The PDK used here is ASAP7 with modified .lib files: the timing, capacitance and power values were changed, while the .lef, .gds and wire RC files are unchanged. All results below are for the modified .lib, and differ from what the original PDK gives.

===== config.mk =====
export PLATFORM = asap7
export DESIGN_NAME = serial_comparator
export DESIGN_NICKNAME = d
export VERILOG_FILES = /design/src/rtl/serial_comparator.sv
export SDC_FILE = /design/constraint.sdc
export NUM_CORES = 1
export LEC_CHECK = 0
export BUFFER_PORTS_ARGS = -buffer_cell BUFx4_ASAP7_75t_R
export CORE_UTILIZATION = 56
export CORNER = TC
export DETAILED_ROUTE_END_ITERATION = 7
export PLACE_DENSITY = 0.8
export REMOVE_ABC_BUFFERS = 1
export SLEW_MARGIN = 20
export SYNTH_ARGS = -nofsm -noshare
export SYNTH_HDL_FRONTEND = slang
export SYNTH_SLANG_ARGS = --single-unit
export TC_NLDM_LIB_FILES = /design/modified/asap7sc7p5t_AO_RVT_TT_nldm_211120.lib /design/modified/asap7sc7p5t_INVBUF_RVT_TT_nldm_220122.lib /design/modified/asap7sc7p5t_OA_RVT_TT_nldm_211120.lib /design/modified/asap7sc7p5t_SIMPLE_RVT_TT_nldm_211120.lib /design/modified/asap7sc7p5t_SEQ_RVT_TT_nldm_220123.lib

===== constraint.sdc =====
# times in ps, capacitances in fF
create_clock -name clk -period 230 [get_ports clk]
set_clock_uncertainty 20 [all_clocks]
set_input_delay 34.5 -clock clk [delete_from_list [all_inputs] [get_ports clk]]
set_output_delay 34.5 -clock clk [all_outputs]
set_load 3 [all_outputs]

===== src/rtl/serial_comparator.sv =====
// Bit-serial magnitude comparator: operands arrive MSB first behind a start/valid
// handshake; a registered lt/eq/gt result and a done pulse follow the last bit.
// Define SERIAL_CMP_SIGNED_EN for two's-complement operands (default: unsigned).
module serial_comparator #(
    parameter int WIDTH = 4,
    parameter int CNT_W = 5
) (
    input  logic clk,
    input  logic reset,
    input  logic start,
    input  logic bit_valid,
    input  logic a_bit,
    input  logic b_bit,
    output logic busy,
    output logic done,
    output logic lt,
    output logic eq,
    output logic gt,
    output logic Out
);

    typedef enum logic [1:0] {IDLE, RECV, DONE} state_t;
    typedef enum logic [1:0] {REL_EQ, REL_LT, REL_GT} rel_t;

    localparam logic [CNT_W-1:0] LAST = CNT_W'(WIDTH - 1);

    state_t           state, state_n;
    rel_t             rel, rel_n;
    logic [CNT_W-1:0] cnt, cnt_n;
    logic             decided, decided_n;
    logic             load;

    always_comb begin
        // NOTE: every signal gets a default first so no path leaves one unassigned (no latches).
        state_n   = state;
        cnt_n     = cnt;
        decided_n = decided;
        rel_n     = rel;
        load      = 1'b0;
        unique case (state)
            IDLE: begin
                if (start) begin
                    state_n   = RECV;
                    cnt_n     = '0;
                    decided_n = 1'b0;
                    rel_n     = REL_EQ;
                end
            end
            RECV: begin
                if (start) begin
                    // Restart discards any bit presented in the same cycle.
                    cnt_n     = '0;
                    decided_n = 1'b0;
                    rel_n     = REL_EQ;
                end else if (bit_valid) begin
                    if (!decided && (a_bit != b_bit)) begin
                        decided_n = 1'b1;
                        rel_n     = a_bit ? REL_GT : REL_LT;
`ifdef SERIAL_CMP_SIGNED_EN
                        // A set sign bit means a negative operand, so the MSB sense is inverted.
                        if (cnt == '0) rel_n = a_bit ? REL_LT : REL_GT;
`endif
                    end
                    if (cnt == LAST) begin
                        state_n = DONE;
                        cnt_n   = '0;
                        load    = 1'b1;
                    end else begin
                        cnt_n = cnt + CNT_W'(1);
                    end
                end
            end
            DONE: begin
                if (start) begin
                    state_n   = RECV;
                    cnt_n     = '0;
                    decided_n = 1'b0;
                    rel_n     = REL_EQ;
                end else begin
                    state_n = IDLE;
                end
            end
            default: state_n = IDLE;
        endcase
    end

    // NOTE: sequential state uses non-blocking assignments so every flop samples pre-edge values.
    always_ff @(posedge clk or negedge reset) begin
        if (!reset) begin
            state   <= IDLE;
            cnt     <= '0;
            decided <= 1'b0;
            rel     <= REL_EQ;
            lt      <= 1'b0;
            eq      <= 1'b0;
            gt      <= 1'b0;
        end else begin
            state   <= state_n;
            cnt     <= cnt_n;
            decided <= decided_n;
            rel     <= rel_n;
            if (load) begin
                lt <= (rel_n == REL_LT);
                eq <= (rel_n == REL_EQ);
                gt <= (rel_n == REL_GT);
            end
        end
    end

    assign busy = (state == RECV);
    assign done = (state == DONE);
    assign Out  = lt;

endmodule


===== asap7_excerpts/config.mk =====
# Excerpt of asap7/config.mk
# The design's config.mk overrides what is set with ?=.
export DONT_USE_CELLS          = *x1p*_ASAP7* *xp*_ASAP7*
export DONT_USE_CELLS          += SDF* ICG*
export IO_PLACER_H             ?= M4
export IO_PLACER_V             ?= M5
export MIN_ROUTING_LAYER       ?= M2
export MIN_CLK_ROUTING_LAYER   ?= M4
export MAX_ROUTING_LAYER       ?= M7

===== asap7_excerpts/tech.lef =====
# Excerpt of asap7/lef/asap7_tech_1x_201209.lef
LAYER M1
  TYPE ROUTING ;
  DIRECTION VERTICAL ;
  PITCH 0.036 ;
  WIDTH 0.018 ;
END M1
LAYER M2
  TYPE ROUTING ;
  DIRECTION HORIZONTAL ;
  WIDTH 0.018 ;
  PITCH 0.045 0.036 ;
END M2
LAYER M3
  TYPE ROUTING ;
  DIRECTION VERTICAL ;
  PITCH 0.036 ;
  WIDTH 0.018 ;
END M3
LAYER M4
  TYPE ROUTING ;
  DIRECTION HORIZONTAL ;
  PITCH 0.048 ;
  WIDTH 0.024 ;
END M4
LAYER M5
  TYPE ROUTING ;
  DIRECTION VERTICAL ;
  PITCH 0.048 ;
  WIDTH 0.024 ;
END M5
LAYER M6
  TYPE ROUTING ;
  DIRECTION HORIZONTAL ;
  PITCH 0.064 ;
  WIDTH 0.032 ;
END M6
LAYER M7
  TYPE ROUTING ;
  DIRECTION VERTICAL ;
  PITCH 0.064 ;
  WIDTH 0.032 ;
  TYPE ROUTING ;
  DIRECTION VERTICAL ;
END M7
# Excerpt of asap7/lef/asap7sc7p5t_28_R_1x_220121a.lef
SITE asap7sc7p5t
  CLASS CORE ;
  SIZE 0.054 BY 0.270 ;
END asap7sc7p5t

===== asap7_excerpts/setRC.tcl =====
# Excerpt of asap7/setRC.tcl
# kohm/um and fF/um, for estimates until the routed wires are extracted.
set_layer_rc -layer M2 -resistance 4.62311E-02 -capacitance 1.84542E-01
set_layer_rc -layer M3 -resistance 3.63251E-02 -capacitance 1.53955E-01
set_layer_rc -layer M4 -resistance 2.03083E-02 -capacitance 1.89434E-01
set_layer_rc -layer M5 -resistance 1.93005E-02 -capacitance 1.71593E-01
set_layer_rc -layer M6 -resistance 1.18619E-02 -capacitance 1.76146E-01
set_layer_rc -layer M7 -resistance 1.25311E-02 -capacitance 1.47030E-01
set_wire_rc -signal -resistance 3.23151E-02 -capacitance 1.73323E-01
set_wire_rc -clock -resistance 5.13971E-02 -capacitance 1.44549E-01

===== asap7_excerpts/modified/cells.lib =====
/* Modified .lib (not the original ASAP7 values) */
/* An excerpt, not the whole library; the values are the modified ones that the flow read. It holds,
   for a selection of cell families, the type with the most total area after synthesis. Some cells
   of the worst setup path after synthesis are included. Some of that path's arcs have their delay
   table, with only the index points near the path's slews and loads. Of an arc's conditions, only
   those that set its delay on the path are kept. Further tables are examples, with their first few
   index points only. All files have the units and conditions of the first. Everything else is left
   out. */
/* /design/modified/asap7sc7p5t_AO_RVT_TT_nldm_211120.lib (modified) */
library (asap7sc7p5t_AO_RVT_TT_nldm_211120) {
  delay_model : table_lookup;
  capacitive_load_unit (1,ff);
  leakage_power_unit : "1pW";
  time_unit : "1ps";
  voltage_unit : "1V";
  nom_voltage : 0.7;
  lu_table_template (delay_template_7x7_x1) {
    variable_1 : input_net_transition;
    variable_2 : total_output_net_capacitance;
  }
  power_lut_template (power_template_7x7_x1) {
    variable_1 : input_transition_time;
    variable_2 : total_output_net_capacitance;
  }
  cell (AO31x2_ASAP7_75t_R) {
    area : 0.23328;
    leakage_power () {
      value : 166.934;
    }
    pin (Y) {
      direction : output;
      function : "(A1 * A2 * A3) + (B)";
      max_capacitance : 92.16;
      timing () {
        related_pin : "A1";
        timing_sense : positive_unate;
        timing_type : combinational;
        cell_rise (delay_template_7x7_x1) {
          index_1 ("5, 10");
          index_2 ("1.44, 2.88, 5.76");
          values ( \
            "10.082, 11.881, 14.9979", \
            "10.742, 12.5372, 15.654" \
          );
        }
      }
      internal_power () {
        related_pin : "B";
        when : "(!A1 * !A2 * !A3)";
        rise_power (power_template_7x7_x1) {
          index_1 ("5, 10, 20");
          index_2 ("1.44, 2.88, 5.76");
          values ( \
            "0.127278, 0.134757, 0.141596", \
            "0.119339, 0.126352, 0.134342", \
            "0.110553, 0.115263, 0.122002" \
          );
        }
      }
    }
    pin (A1) {
      direction : input;
      capacitance : 1.01896;
      rise_capacitance : 1.00784;
      fall_capacitance : 1.01896;
    }
    pin (A2) {
      direction : input;
      capacitance : 0.948465;
      rise_capacitance : 0.948465;
      fall_capacitance : 0.946671;
    }
    pin (A3) {
      direction : input;
      capacitance : 0.938998;
      rise_capacitance : 0.938998;
      fall_capacitance : 0.936385;
    }
    pin (B) {
      direction : input;
      capacitance : 0.838833;
      rise_capacitance : 0.838833;
      fall_capacitance : 0.837702;
    }
  }
}
/* /design/modified/asap7sc7p5t_INVBUF_RVT_TT_nldm_220122.lib (modified) */
library (asap7sc7p5t_INVBUF_RVT_TT_nldm_211120) {
  lu_table_template (delay_template_7x7_x1) {
    variable_1 : input_net_transition;
    variable_2 : total_output_net_capacitance;
  }
  power_lut_template (power_template_7x7_x1) {
    variable_1 : input_transition_time;
    variable_2 : total_output_net_capacitance;
  }
  cell (BUFx6f_ASAP7_75t_R) {
    area : 0.1458;
    leakage_power () {
      value : 245.563;
    }
    pin (Y) {
      direction : output;
      function : "A";
      max_capacitance : 184.32;
      timing () {
        related_pin : "A";
        timing_sense : positive_unate;
        timing_type : combinational;
        cell_fall (delay_template_7x7_x1) {
          index_1 ("10, 20");
          index_2 ("2.88, 5.76, 11.52");
          values ( \
            "11.6726, 13.1579, 15.6444", \
            "14.0319, 15.4961, 17.9828" \
          );
        }
      }
    }
    pin (A) {
      direction : input;
      capacitance : 1.40736;
      rise_capacitance : 1.40598;
      fall_capacitance : 1.40736;
    }
  }
  cell (INVx1_ASAP7_75t_R) {
    area : 0.04374;
    leakage_power () {
      value : 19.9519;
    }
    pin (Y) {
      direction : output;
      function : "!A";
      max_capacitance : 46.08;
      timing () {
        related_pin : "A";
        timing_sense : negative_unate;
        timing_type : combinational;
        cell_fall (delay_template_7x7_x1) {
          index_1 ("20, 40");
          index_2 ("1.44, 2.88");
          values ( \
            "9.76324, 13.4332", \
            "13.0105, 17.9457" \
          );
        }
      }
      internal_power () {
        related_pin : "A";
        rise_power (power_template_7x7_x1) {
          index_1 ("5, 10, 20");
          index_2 ("0.72, 1.44");
          values ( \
            "0.122792, 0.126005", \
            "0.117399, 0.12043", \
            "0.115509, 0.117425" \
          );
        }
      }
    }
    pin (A) {
      direction : input;
      capacitance : 0.626127;
      rise_capacitance : 0.626127;
      fall_capacitance : 0.625843;
    }
  }
}
/* /design/modified/asap7sc7p5t_OA_RVT_TT_nldm_211120.lib (modified) */
library (asap7sc7p5t_OA_RVT_TT_nldm_211120) {
  lu_table_template (delay_template_7x7_x1) {
    variable_1 : input_net_transition;
    variable_2 : total_output_net_capacitance;
  }
  cell (OA21x2_ASAP7_75t_R) {
    area : 0.10206;
    leakage_power () {
      value : 99.5803;
    }
    pin (Y) {
      direction : output;
      function : "(A1 * B) + (A2 * B)";
      max_capacitance : 92.16;
    }
    pin (A1) {
      direction : input;
      capacitance : 0.515856;
      rise_capacitance : 0.508845;
      fall_capacitance : 0.515856;
    }
    pin (A2) {
      direction : input;
      capacitance : 0.543949;
      rise_capacitance : 0.543049;
      fall_capacitance : 0.543949;
    }
    pin (B) {
      direction : input;
      capacitance : 0.532568;
      rise_capacitance : 0.532568;
      fall_capacitance : 0.525553;
    }
  }
  cell (OAI21x1_ASAP7_75t_R) {
    area : 0.11664;
    pin (Y) {
      direction : output;
      function : "(!A1 * !A2) + (!B)";
      max_capacitance : 46.08;
      timing () {
        related_pin : "B";
        timing_sense : negative_unate;
        timing_type : combinational;
        when : "(!A1 * A2)";
        cell_rise (delay_template_7x7_x1) {
          index_1 ("5, 10, 20");
          index_2 ("0.72, 1.44");
          values ( \
            "3.53021, 4.42898", \
            "4.56152, 5.53522", \
            "6.03624, 7.3659" \
          );
        }
      }
    }
    pin (A1) {
      direction : input;
      capacitance : 1.03453;
      rise_capacitance : 1.03453;
      fall_capacitance : 1.02026;
    }
    pin (A2) {
      direction : input;
      capacitance : 0.885822;
      rise_capacitance : 0.885822;
      fall_capacitance : 0.885752;
    }
    pin (B) {
      direction : input;
      capacitance : 1.16314;
      rise_capacitance : 1.16115;
      fall_capacitance : 1.16314;
    }
  }
}
/* /design/modified/asap7sc7p5t_SIMPLE_RVT_TT_nldm_211120.lib (modified) */
library (asap7sc7p5t_SIMPLE_RVT_TT_nldm_211120) {
  lu_table_template (delay_template_7x7_x1) {
    variable_1 : input_net_transition;
    variable_2 : total_output_net_capacitance;
  }
  cell (AND2x2_ASAP7_75t_R) {
    area : 0.08748;
    leakage_power () {
      value : 98.8588;
    }
    pin (Y) {
      direction : output;
      function : "(A * B)";
      max_capacitance : 92.16;
      timing () {
        related_pin : "A";
        timing_sense : positive_unate;
        timing_type : combinational;
        cell_rise (delay_template_7x7_x1) {
          index_1 ("5, 10, 20");
          index_2 ("1.44, 2.88, 5.76");
          values ( \
            "12.3616, 14.6411, 18.6014", \
            "13.1322, 15.4048, 19.3804", \
            "14.6008, 16.8694, 20.8349" \
          );
        }
      }
    }
    pin (A) {
      direction : input;
      capacitance : 0.410827;
      rise_capacitance : 0.410827;
      fall_capacitance : 0.399588;
    }
    pin (B) {
      direction : input;
      capacitance : 0.447374;
      rise_capacitance : 0.447121;
      fall_capacitance : 0.447374;
    }
  }
  cell (NAND2x1_ASAP7_75t_R) {
    area : 0.08748;
    leakage_power () {
      value : 64.7772;
    }
    pin (Y) {
      direction : output;
      function : "(!A) + (!B)";
      max_capacitance : 46.08;
      timing () {
        related_pin : "A";
        timing_sense : negative_unate;
        timing_type : combinational;
        cell_rise (delay_template_7x7_x1) {
          index_1 ("5, 10");
          index_2 ("0.72, 1.44, 2.88");
          values ( \
            "5.70741, 7.33772, 10.5175", \
            "6.65088, 8.3347, 11.5039" \
          );
        }
      }
    }
    pin (A) {
      direction : input;
      capacitance : 1.02979;
      rise_capacitance : 1.02979;
      fall_capacitance : 0.99213;
    }
    pin (B) {
      direction : input;
      capacitance : 1.02994;
      rise_capacitance : 1.0284;
      fall_capacitance : 1.02994;
    }
  }
  cell (NOR2x1_ASAP7_75t_R) {
    area : 0.08748;
    leakage_power () {
      value : 40.2108;
    }
    pin (Y) {
      direction : output;
      function : "(!A * !B)";
      max_capacitance : 46.08;
      timing () {
        related_pin : "A";
        timing_sense : negative_unate;
        timing_type : combinational;
        cell_rise (delay_template_7x7_x1) {
          index_1 ("5, 10, 20");
          index_2 ("0.72, 1.44, 2.88");
          values ( \
            "5.7926, 7.54369, 10.9934", \
            "6.73104, 8.49596, 11.9636", \
            "8.22103, 10.1849, 13.6711" \
          );
        }
      }
    }
    pin (A) {
      direction : input;
      capacitance : 0.931265;
      rise_capacitance : 0.896281;
      fall_capacitance : 0.931265;
    }
    pin (B) {
      direction : input;
      capacitance : 0.945977;
      rise_capacitance : 0.945977;
      fall_capacitance : 0.94368;
    }
  }
  cell (OR3x1_ASAP7_75t_R) {
    area : 0.08748;
    leakage_power () {
      value : 38.5267;
    }
    pin (Y) {
      direction : output;
      function : "(A) + (B) + (C)";
      max_capacitance : 46.08;
    }
    pin (A) {
      direction : input;
      capacitance : 0.520528;
      rise_capacitance : 0.520528;
      fall_capacitance : 0.518683;
    }
    pin (B) {
      direction : input;
      capacitance : 0.486695;
      rise_capacitance : 0.476734;
      fall_capacitance : 0.486695;
    }
    pin (C) {
      direction : input;
      capacitance : 0.486946;
      rise_capacitance : 0.476056;
      fall_capacitance : 0.486946;
    }
  }
  cell (OR4x1_ASAP7_75t_R) {
    area : 0.10206;
    pin (Y) {
      direction : output;
      function : "(A) + (B) + (C) + (D)";
      max_capacitance : 46.08;
      timing () {
        related_pin : "B";
        timing_sense : positive_unate;
        timing_type : combinational;
        cell_fall (delay_template_7x7_x1) {
          index_1 ("10, 20");
          index_2 ("0.72, 1.44");
          values ( \
            "26.5164, 29.5755", \
            "28.1522, 31.2032" \
          );
        }
      }
    }
    pin (A) {
      direction : input;
      capacitance : 0.524634;
      rise_capacitance : 0.524634;
      fall_capacitance : 0.521398;
    }
    pin (B) {
      direction : input;
      capacitance : 0.485632;
      rise_capacitance : 0.476145;
      fall_capacitance : 0.485632;
    }
    pin (C) {
      direction : input;
      capacitance : 0.482044;
      rise_capacitance : 0.472586;
      fall_capacitance : 0.482044;
    }
    pin (D) {
      direction : input;
      capacitance : 0.499164;
      rise_capacitance : 0.488217;
      fall_capacitance : 0.499164;
    }
  }
  cell (TIEHIx1_ASAP7_75t_R) {
    area : 0.04374;
    leakage_power () {
      value : 0.377038;
    }
    pin (H) {
      direction : output;
      function : "1";
    }
  }
  cell (XOR2x1_ASAP7_75t_R) {
    area : 0.17496;
    leakage_power () {
      value : 141.563;
    }
    pin (Y) {
      direction : output;
      function : "(A * !B) + (!A * B)";
      max_capacitance : 46.08;
      timing () {
        related_pin : "A";
        timing_sense : positive_unate;
        timing_type : combinational;
        when : "!B";
        cell_rise (delay_template_7x7_x1) {
          index_1 ("5, 10");
          index_2 ("0.72, 1.44, 2.88");
          values ( \
            "15.9862, 18.9183, 24.379", \
            "17.5764, 20.4511, 25.9295" \
          );
        }
      }
    }
    pin (A) {
      direction : input;
      capacitance : 1.41267;
      rise_capacitance : 1.41267;
      fall_capacitance : 1.39759;
    }
    pin (B) {
      direction : input;
      capacitance : 1.416;
      rise_capacitance : 1.416;
      fall_capacitance : 1.37714;
    }
  }
}
/* /design/modified/asap7sc7p5t_SEQ_RVT_TT_nldm_220123.lib (modified) */
library (asap7sc7p5t_SEQ_RVT_TT_nldm_220123) {
  lu_table_template (delay_template_7x7) {
    variable_1 : input_net_transition;
    variable_2 : total_output_net_capacitance;
  }
  power_lut_template (passive_power_template_7x1) {
    variable_1 : input_transition_time;
  }
  cell (DFFASRHQNx1_ASAP7_75t_R) {
    area : 0.37908;
    leakage_power () {
      value : 181.79;
    }
    pin (QN) {
      direction : output;
      function : "IQN";
      max_capacitance : 46.08;
      timing () {
        related_pin : "CLK";
        timing_sense : non_unate;
        timing_type : rising_edge;
        cell_rise (delay_template_7x7) {
          index_1 ("5, 10");
          index_2 ("1.44, 2.88, 5.76");
          values ( \
            "39.5308, 45.5011, 55.3761", \
            "40.7369, 46.7113, 56.5869" \
          );
        }
      }
    }
    pin (CLK) {
      direction : input;
      capacitance : 0.41198;
      rise_capacitance : 0.41198;
      fall_capacitance : 0.410375;
      internal_power () {
        when : "(!D * !RESETN * !SETN * !QN)";
        rise_power (passive_power_template_7x1) {
          index_1 ("5, 10");
          values ( \
            "0.19492, 0.192799" \
          );
        }
      }
    }
    pin (D) {
      direction : input;
      capacitance : 0.499894;
      rise_capacitance : 0.499894;
      fall_capacitance : 0.497292;
    }
    pin (RESETN) {
      direction : input;
      capacitance : 0.658413;
      rise_capacitance : 0.658413;
      fall_capacitance : 0.656218;
    }
    pin (SETN) {
      direction : input;
      capacitance : 0.960711;
      rise_capacitance : 0.958744;
      fall_capacitance : 0.960711;
    }
    ff (IQN,IQNN) {
      clear : "!SETN";
      clocked_on : "CLK";
      next_state : "!D";
      preset : "!RESETN";
    }
  }
}

Results with the modified .lib:
Word-level counts from Yosys, hierarchy flattened --
Index checks and enable logic that the tools add are counted.
Word-level totals: bits in registers 13, logic and storage cells 56, output and inout port bits 6, input bits 6
Operators by class: reduce and logical (&&, ||, !) cells 9, mux-type cells 26, equality and inequality tests 13, add/sub/neg operators 1
Operator list (number):
- $mux 5 | 4
- $mux 2 | 9
- $pmux 5 s2 | 1
- $mux 1 | 9
- $reduce_and 4->1 | 2
- $ne 2x2->1 const B | 3
- $pmux 2 s3 | 1
- $add 5x1->5 const B | 1
- $eq 5x2->1 const B | 1
- $eq 2x1->1 const B | 2
- $eq 2x2->1 const B | 2
- $logic_not 2->1 | 2
- $ne 2x1->1 const B | 2
- $pmux 2 s2 | 1
- $ne 3x2->1 const B | 1
- $ne 3x3->1 const B | 1
- $reduce_and 3->1 | 1
- $pmux 1 s2 | 1
- $reduce_bool 2->1 | 1
- $reduce_or 2->1 | 1
- $logic_and 1x1->1 | 1
- $logic_not 1->1 | 1
- $ne 1x1->1 | 1

Longest topological paths before layout --
depth in word-level cells 7, gate-level depth with buffers 7, mapped depth without buffers 5

Least setup slack after synthesis --
OpenSTA, ideal clock, no wires.
path kind flip-flop to flip-flop, start register state[1], end register cnt[2], path buffers 1, data required time 196.5 ps, path slack 57.7 ps, data arrival time 138.8 ps, stages on the path, launching flop included 6, period minus slack after synthesis 172.3 ps, setup time 13.5 ps, cells stage by stage DFFASRHQNx1 > INVx1 > OR4x1 > BUFx6f > OR5x1 > OAI21x1
Between the ends: word-level cells in the longest chain between the ends 4, elaborated cells on any way between the ends 9, classes of those cells eq/ne: 4; mux: 1; reduce/logical: 4
Ends and longest elaborated chain:
- from (decl) | RTL line 27 | state_t state, state_n;
- from (signal assigned) | RTL line 98 | state <= state_n;
- $eq 2x2->1 / $logic_not 2->1 (equally long branches) | RTL line 40 | unique case (state)
- $reduce_or 2->1 (no line)
- $ne 2x1->1 (no line) / $reduce_bool 2->1 (equally long branches)
- $reduce_and 3->1 (no line)
- to (signal assigned) | RTL line 99 | cnt <= cnt_n;
- to (decl) | RTL line 29 | logic [CNT_W-1:0] cnt, cnt_n;
Parallel ways exist; a longest one is shown, timed or not. A chain may end at the register's enable or synchronous reset.

Final worst setup path --
Ends and elaborated chain as after synthesis.

Cells and area after synthesis, for the excerpt's cell types --
Instances and area:
- DFFASRHQNx1 | number 13, area 4.928 um^2
- AO31x2 | number 3, area 0.700 um^2
- INVx1 | number 14, area 0.612 um^2
- NOR2x1 | number 7, area 0.612 um^2
- OA21x2 | number 6, area 0.612 um^2
- BUFx6f | number 2, area 0.292 um^2
- AND2x2 | number 3, area 0.262 um^2
- OR3x1 | number 3, area 0.262 um^2
- OAI21x1 | number 2, area 0.233 um^2
- OR4x1 | number 2, area 0.204 um^2
- NAND2x1 | number 2, area 0.175 um^2
- XOR2x1 | number 1, area 0.175 um^2
- TIEHIx1 | number 1, area 0.044 um^2
- types not in the excerpt (15) | number 26, area 3.120 um^2
- all cells | number 85, area 12.233 um^2

Cell delays on the worst setup path before layout --
OpenSTA, ideal clock, no wires.
Launch: path kind flip-flop to flip-flop, clock arrival at the launching flip-flop 0.0 ps
Arc by arc:
- DFFASRHQNx1 | pins CLK to QN, edge in and out rise to rise, input transition 0.0 ps, fanout 4, output load 1.93 fF, cell delay 40.4 ps, arrival at the output 40.4 ps
- INVx1 | pins A to Y, edge in and out rise to fall, input transition 21.5 ps, fanout 4, output load 2.31 fF, cell delay 12.3 ps, arrival at the output 52.6 ps
- OR4x1 | pins B to Y, edge in and out fall to fall, input transition 14.5 ps, fanout 1, output load 1.41 fF, cell delay 30.2 ps, arrival at the output 82.8 ps
- BUFx6f | pins A to Y, edge in and out fall to fall, input transition 14.2 ps, fanout 10, output load 6.42 fF, cell delay 14.4 ps, arrival at the output 97.2 ps
- OR5x1 | pins E to Y, edge in and out fall to fall, input transition 7.9 ps, fanout 1, output load 1.16 fF, cell delay 36.7 ps, arrival at the output 133.9 ps
- OAI21x1 | pins B to Y, edge in and out fall to rise, input transition 14.7 ps, fanout 1, output load 0.50 fF, cell delay 4.9 ps, arrival at the output 138.8 ps
At the end point: data arrival time 138.8 ps, data required time 196.5 ps, path slack 57.7 ps

Results with the modified .lib:
==> results.toml <==
[outcome]
status = "complete, no violations"

[floorplanning]
die_span_in_x_microns = 6.67
initial_core_util_pct = 57.4
fp-row-count = 17
ioPinCount = 12
core_sq_um = 21.3
die-height_microns = 6.67
dieArea_sq_um = 44.5

[placed_design]
io_buf_count = 11
gp_congestion = 0.497
hpwlAfterDp_microns = 151

[clock_network]
clock_tree_from_tritoncts = "built"
cts_num_sinks = 13
clock_tree.buffer_depth = 2
numCtsBuffers = 3
htree_levels = 1
clock_latency_ps = 27
worst_setup_hold_path_clk_slew_ps = 16
cts-root-buf = "BUFx2_ASAP7_75t_R"
postCtsResizedCells = 0

[sta]
worst_slew_margin_rel_pct = 82.9
finalSetupViolCount = 0
grt_setup_unrepaired = "false"
worst_slew_pin_slew_ps = 54.6
holdWs_ps = 8.55
final-max-slew-violation-count = 0
final_hold_fails = 0
timing.final.crit_share_pct = 82.5
max_freq_ghz = 5.27
finalCriticalPeriod_ps = 190
timing.setup.tns_ps = 0

[synth]
yosys_register_bits = 13
ys_warn_count = 1
synth_cell_types = 28
area_of_the_mapped_netlist_sq_um = 12.2
avgSynthCellArea_sq_um = 0.144
syn_inst = 85
synth_sequential_area_ratio_pct = 40.3

[finish]
layout.cells.most_common = "INVx1_ASAP7_75t_R"
final_cell_mix = "INVx1_ASAP7_75t_R (14), DFFASRHQNx1_ASAP7_75t_R (13), TIEHIx1_ASAP7_75t_R (13)"
final_net_count = 118
drive_gt1_share_pct = 36.9
syn_to_final_growth_pct = 22.2
insertedDiodeCount = 0
filler_cell_count = 103

[routing]
m4_layer_wire_length_in_the_routed_design_microns = 20
wirelength_m2_microns = 67
drt_drc_violations_left = 0
wl_microns = 191
route.detailed.vias_per_inst = 5.70
routedWlPerCell_microns = 1.32
routed-via-count = 827
dr_wl_m3_microns = 95
first_pass_iters = 2
route.antenna.remaining_nets = 0
drtIter0Drc = 8

[global_route]
maximum_number_of_pins_on_one_net_before_global_route_repair = 14
groute.usage.overall_pct = 6.12
via_count_of_the_first_global_routing_pass = 798
grt_pass1_wl_microns = 337
globalRouteOverflowTotal = 0

[worst_setup_path]
signal_arrival_time_at_the_worst_endpoint_ps = 183
capturing_point_of_the_worst_reg2reg_path = "cnt[2]"
path_class = "reg -> reg"
setup.reg_to_reg.worst_slack_ps = 40
biggest_fanout_along_the_worst_timing_path = 10
worstReg2RegStart = "state[1]"
worstPathRequired_ps = 223
start_kind = "register"
critical_path.endpoint_type = "register"
worst-r2r-cell-count = 4

[min_path]
hold_start = "start"
hold_path_depth = 3
min-delay-path-class = "in -> reg"
worst_hold_path.endpoint = "decided"

[power_and_ir_drop]
power.density_nw_per_um2 = 13300
p_leak_nw = 6.04
max_rail_drop_vdd_uv = 6150

[job]
cap_violations = 0
==> flip-flops by register name, summed over array words and instances (netlist names) <==
signal	flops
cnt	5
gt	1
rel	2
decided	1
Out	1
eq	1
state	2
==> metrics by stage <==
stage | setup slack, ps | total power, mW | util, % | area, sq um | std cells
6_report | 40.3 | 0.199 | 70.1 | 14.9 | 145
5_1_grt | 35.0 | 0.207 | 70.1 | 14.9 | 145
4_1_cts | 41.3 | 0.200 | 70.1 | 14.9 | 145
3_5_place_dp | 44.5 | 0.160 | 67.7 | 14.4 | 138
3_3_place_gp | 45.9 | 0.159 | 67.7 | 14.4 | 138
2_1_floorplan | 46.2 | 0.133 | - | 12.2 | 92
==> critical path, cell delays in order (launching register included) <==
cell	delay [ps]
DFFASRHQNx1_ASAP7_75t_R	45
INVx1_ASAP7_75t_R	14
OR4x1_ASAP7_75t_R	49
OR5x1_ASAP7_75t_R	42
OAI21x1_ASAP7_75t_R	5
==> final cells by class <==
type	instances	area, sq um	area share (%)
Inverter	16	0.729	4.88
Tap cell	34	0.991	6.63
Sequential cell	13	4.93	33.0
Tie cell	13	0.569	3.80
Multi-Input combinational cell	50	6.01	40.2
Timing Repair Buffer	15	1.43	9.56
Clock buffer	4	0.292	1.95
==> routing by layer <==
metal  track usage (%)  vias to the layer above  share of wire, %
M1                   -                      327                 -
M2                13.1                      438                35
M3                12.4                       53                50
M4                2.14                        9                10
M5                2.39                        0               3.1
M6                   0                        0                 0
M7                   0                        -                 0
==> power breakdown <==
part | switching, mW | total [mW] | internal [mW]
Combinational | 0.0460 | 0.0945 | 0.0485
Clock | 0.0204 | 0.0387 | 0.0183
Sequential | 0.0148 | 0.0655 | 0.0507
==> worst max path at each step <==
| stage | start | to | cells after the start | slack [ps] |
|---|---|---|---|---|
| 3_5_place_dp | bit_valid | cnt[2] | 5 | 45 |
| 3_3_place_gp | state[1] | cnt[2] | 4 | 46 |
| 5_1_grt | state[1] | cnt[2] | 4 | 35 |
| 4_1_cts | state[1] | cnt[2] | 4 | 41 |
| 2_1_floorplan | state[0] | cnt[2] | 3 | 46 |
| 6_report | state[1] | cnt[2] | 4 | 40 |
==> logic make-up after synthesis <==
family | after synthesis | synth area share (%)
flops | 13 | 40.3
xor+xnor | 2 | 2.74
compound gates | 25 | 28.8
other cells | 1 | 0.358
simple gates | 23 | 17.5
buf+inv | 21 | 10.3
==> cells in the mapped netlist <==
| cell type | number | area [sq um] |
|---|---|---|
| AND2x2_ASAP7_75t_R | 3 | 0.262 |
| AND3x1_ASAP7_75t_R | 1 | 0.0875 |
| AND4x1_ASAP7_75t_R | 1 | 0.102 |
| AND5x1_ASAP7_75t_R | 1 | 0.117 |
| AO21x1_ASAP7_75t_R | 1 | 0.0875 |
| AO31x2_ASAP7_75t_R | 3 | 0.700 |
| AOI211x1_ASAP7_75t_R | 2 | 0.350 |
| AOI21x1_ASAP7_75t_R | 3 | 0.350 |
| BUFx2_ASAP7_75t_R | 2 | 0.146 |
| BUFx3_ASAP7_75t_R | 1 | 0.0875 |
| BUFx6f_ASAP7_75t_R | 2 | 0.292 |
| DFFASRHQNx1_ASAP7_75t_R | 13 | 4.93 |
| INVx1_ASAP7_75t_R | 14 | 0.612 |
| INVx2_ASAP7_75t_R | 2 | 0.117 |
| NAND2x1_ASAP7_75t_R | 2 | 0.175 |
| NOR2x1_ASAP7_75t_R | 7 | 0.612 |
| OA211x2_ASAP7_75t_R | 4 | 0.467 |
| OA21x2_ASAP7_75t_R | 6 | 0.612 |
| OA31x2_ASAP7_75t_R | 2 | 0.437 |
| OAI21x1_ASAP7_75t_R | 2 | 0.233 |
| OAI22x1_ASAP7_75t_R | 2 | 0.292 |
| OR2x2_ASAP7_75t_R | 1 | 0.0875 |
| OR3x1_ASAP7_75t_R | 3 | 0.262 |
| OR4x1_ASAP7_75t_R | 2 | 0.204 |
| OR5x1_ASAP7_75t_R | 2 | 0.233 |
| TIEHIx1_ASAP7_75t_R | 1 | 0.0437 |
| XNOR2x2_ASAP7_75t_R | 1 | 0.160 |
| XOR2x1_ASAP7_75t_R | 1 | 0.175 |
==> what timing repair did <==
| action | 4_1_cts | 5_1_grt |
|---|---|---|
| setup buffers | 0 | 0 |
| hold endpoints to repair | 14 | 0 |
| hold buffers | 3 | 0 |
No activity file was read; power rests on OpenSTA's default activity.
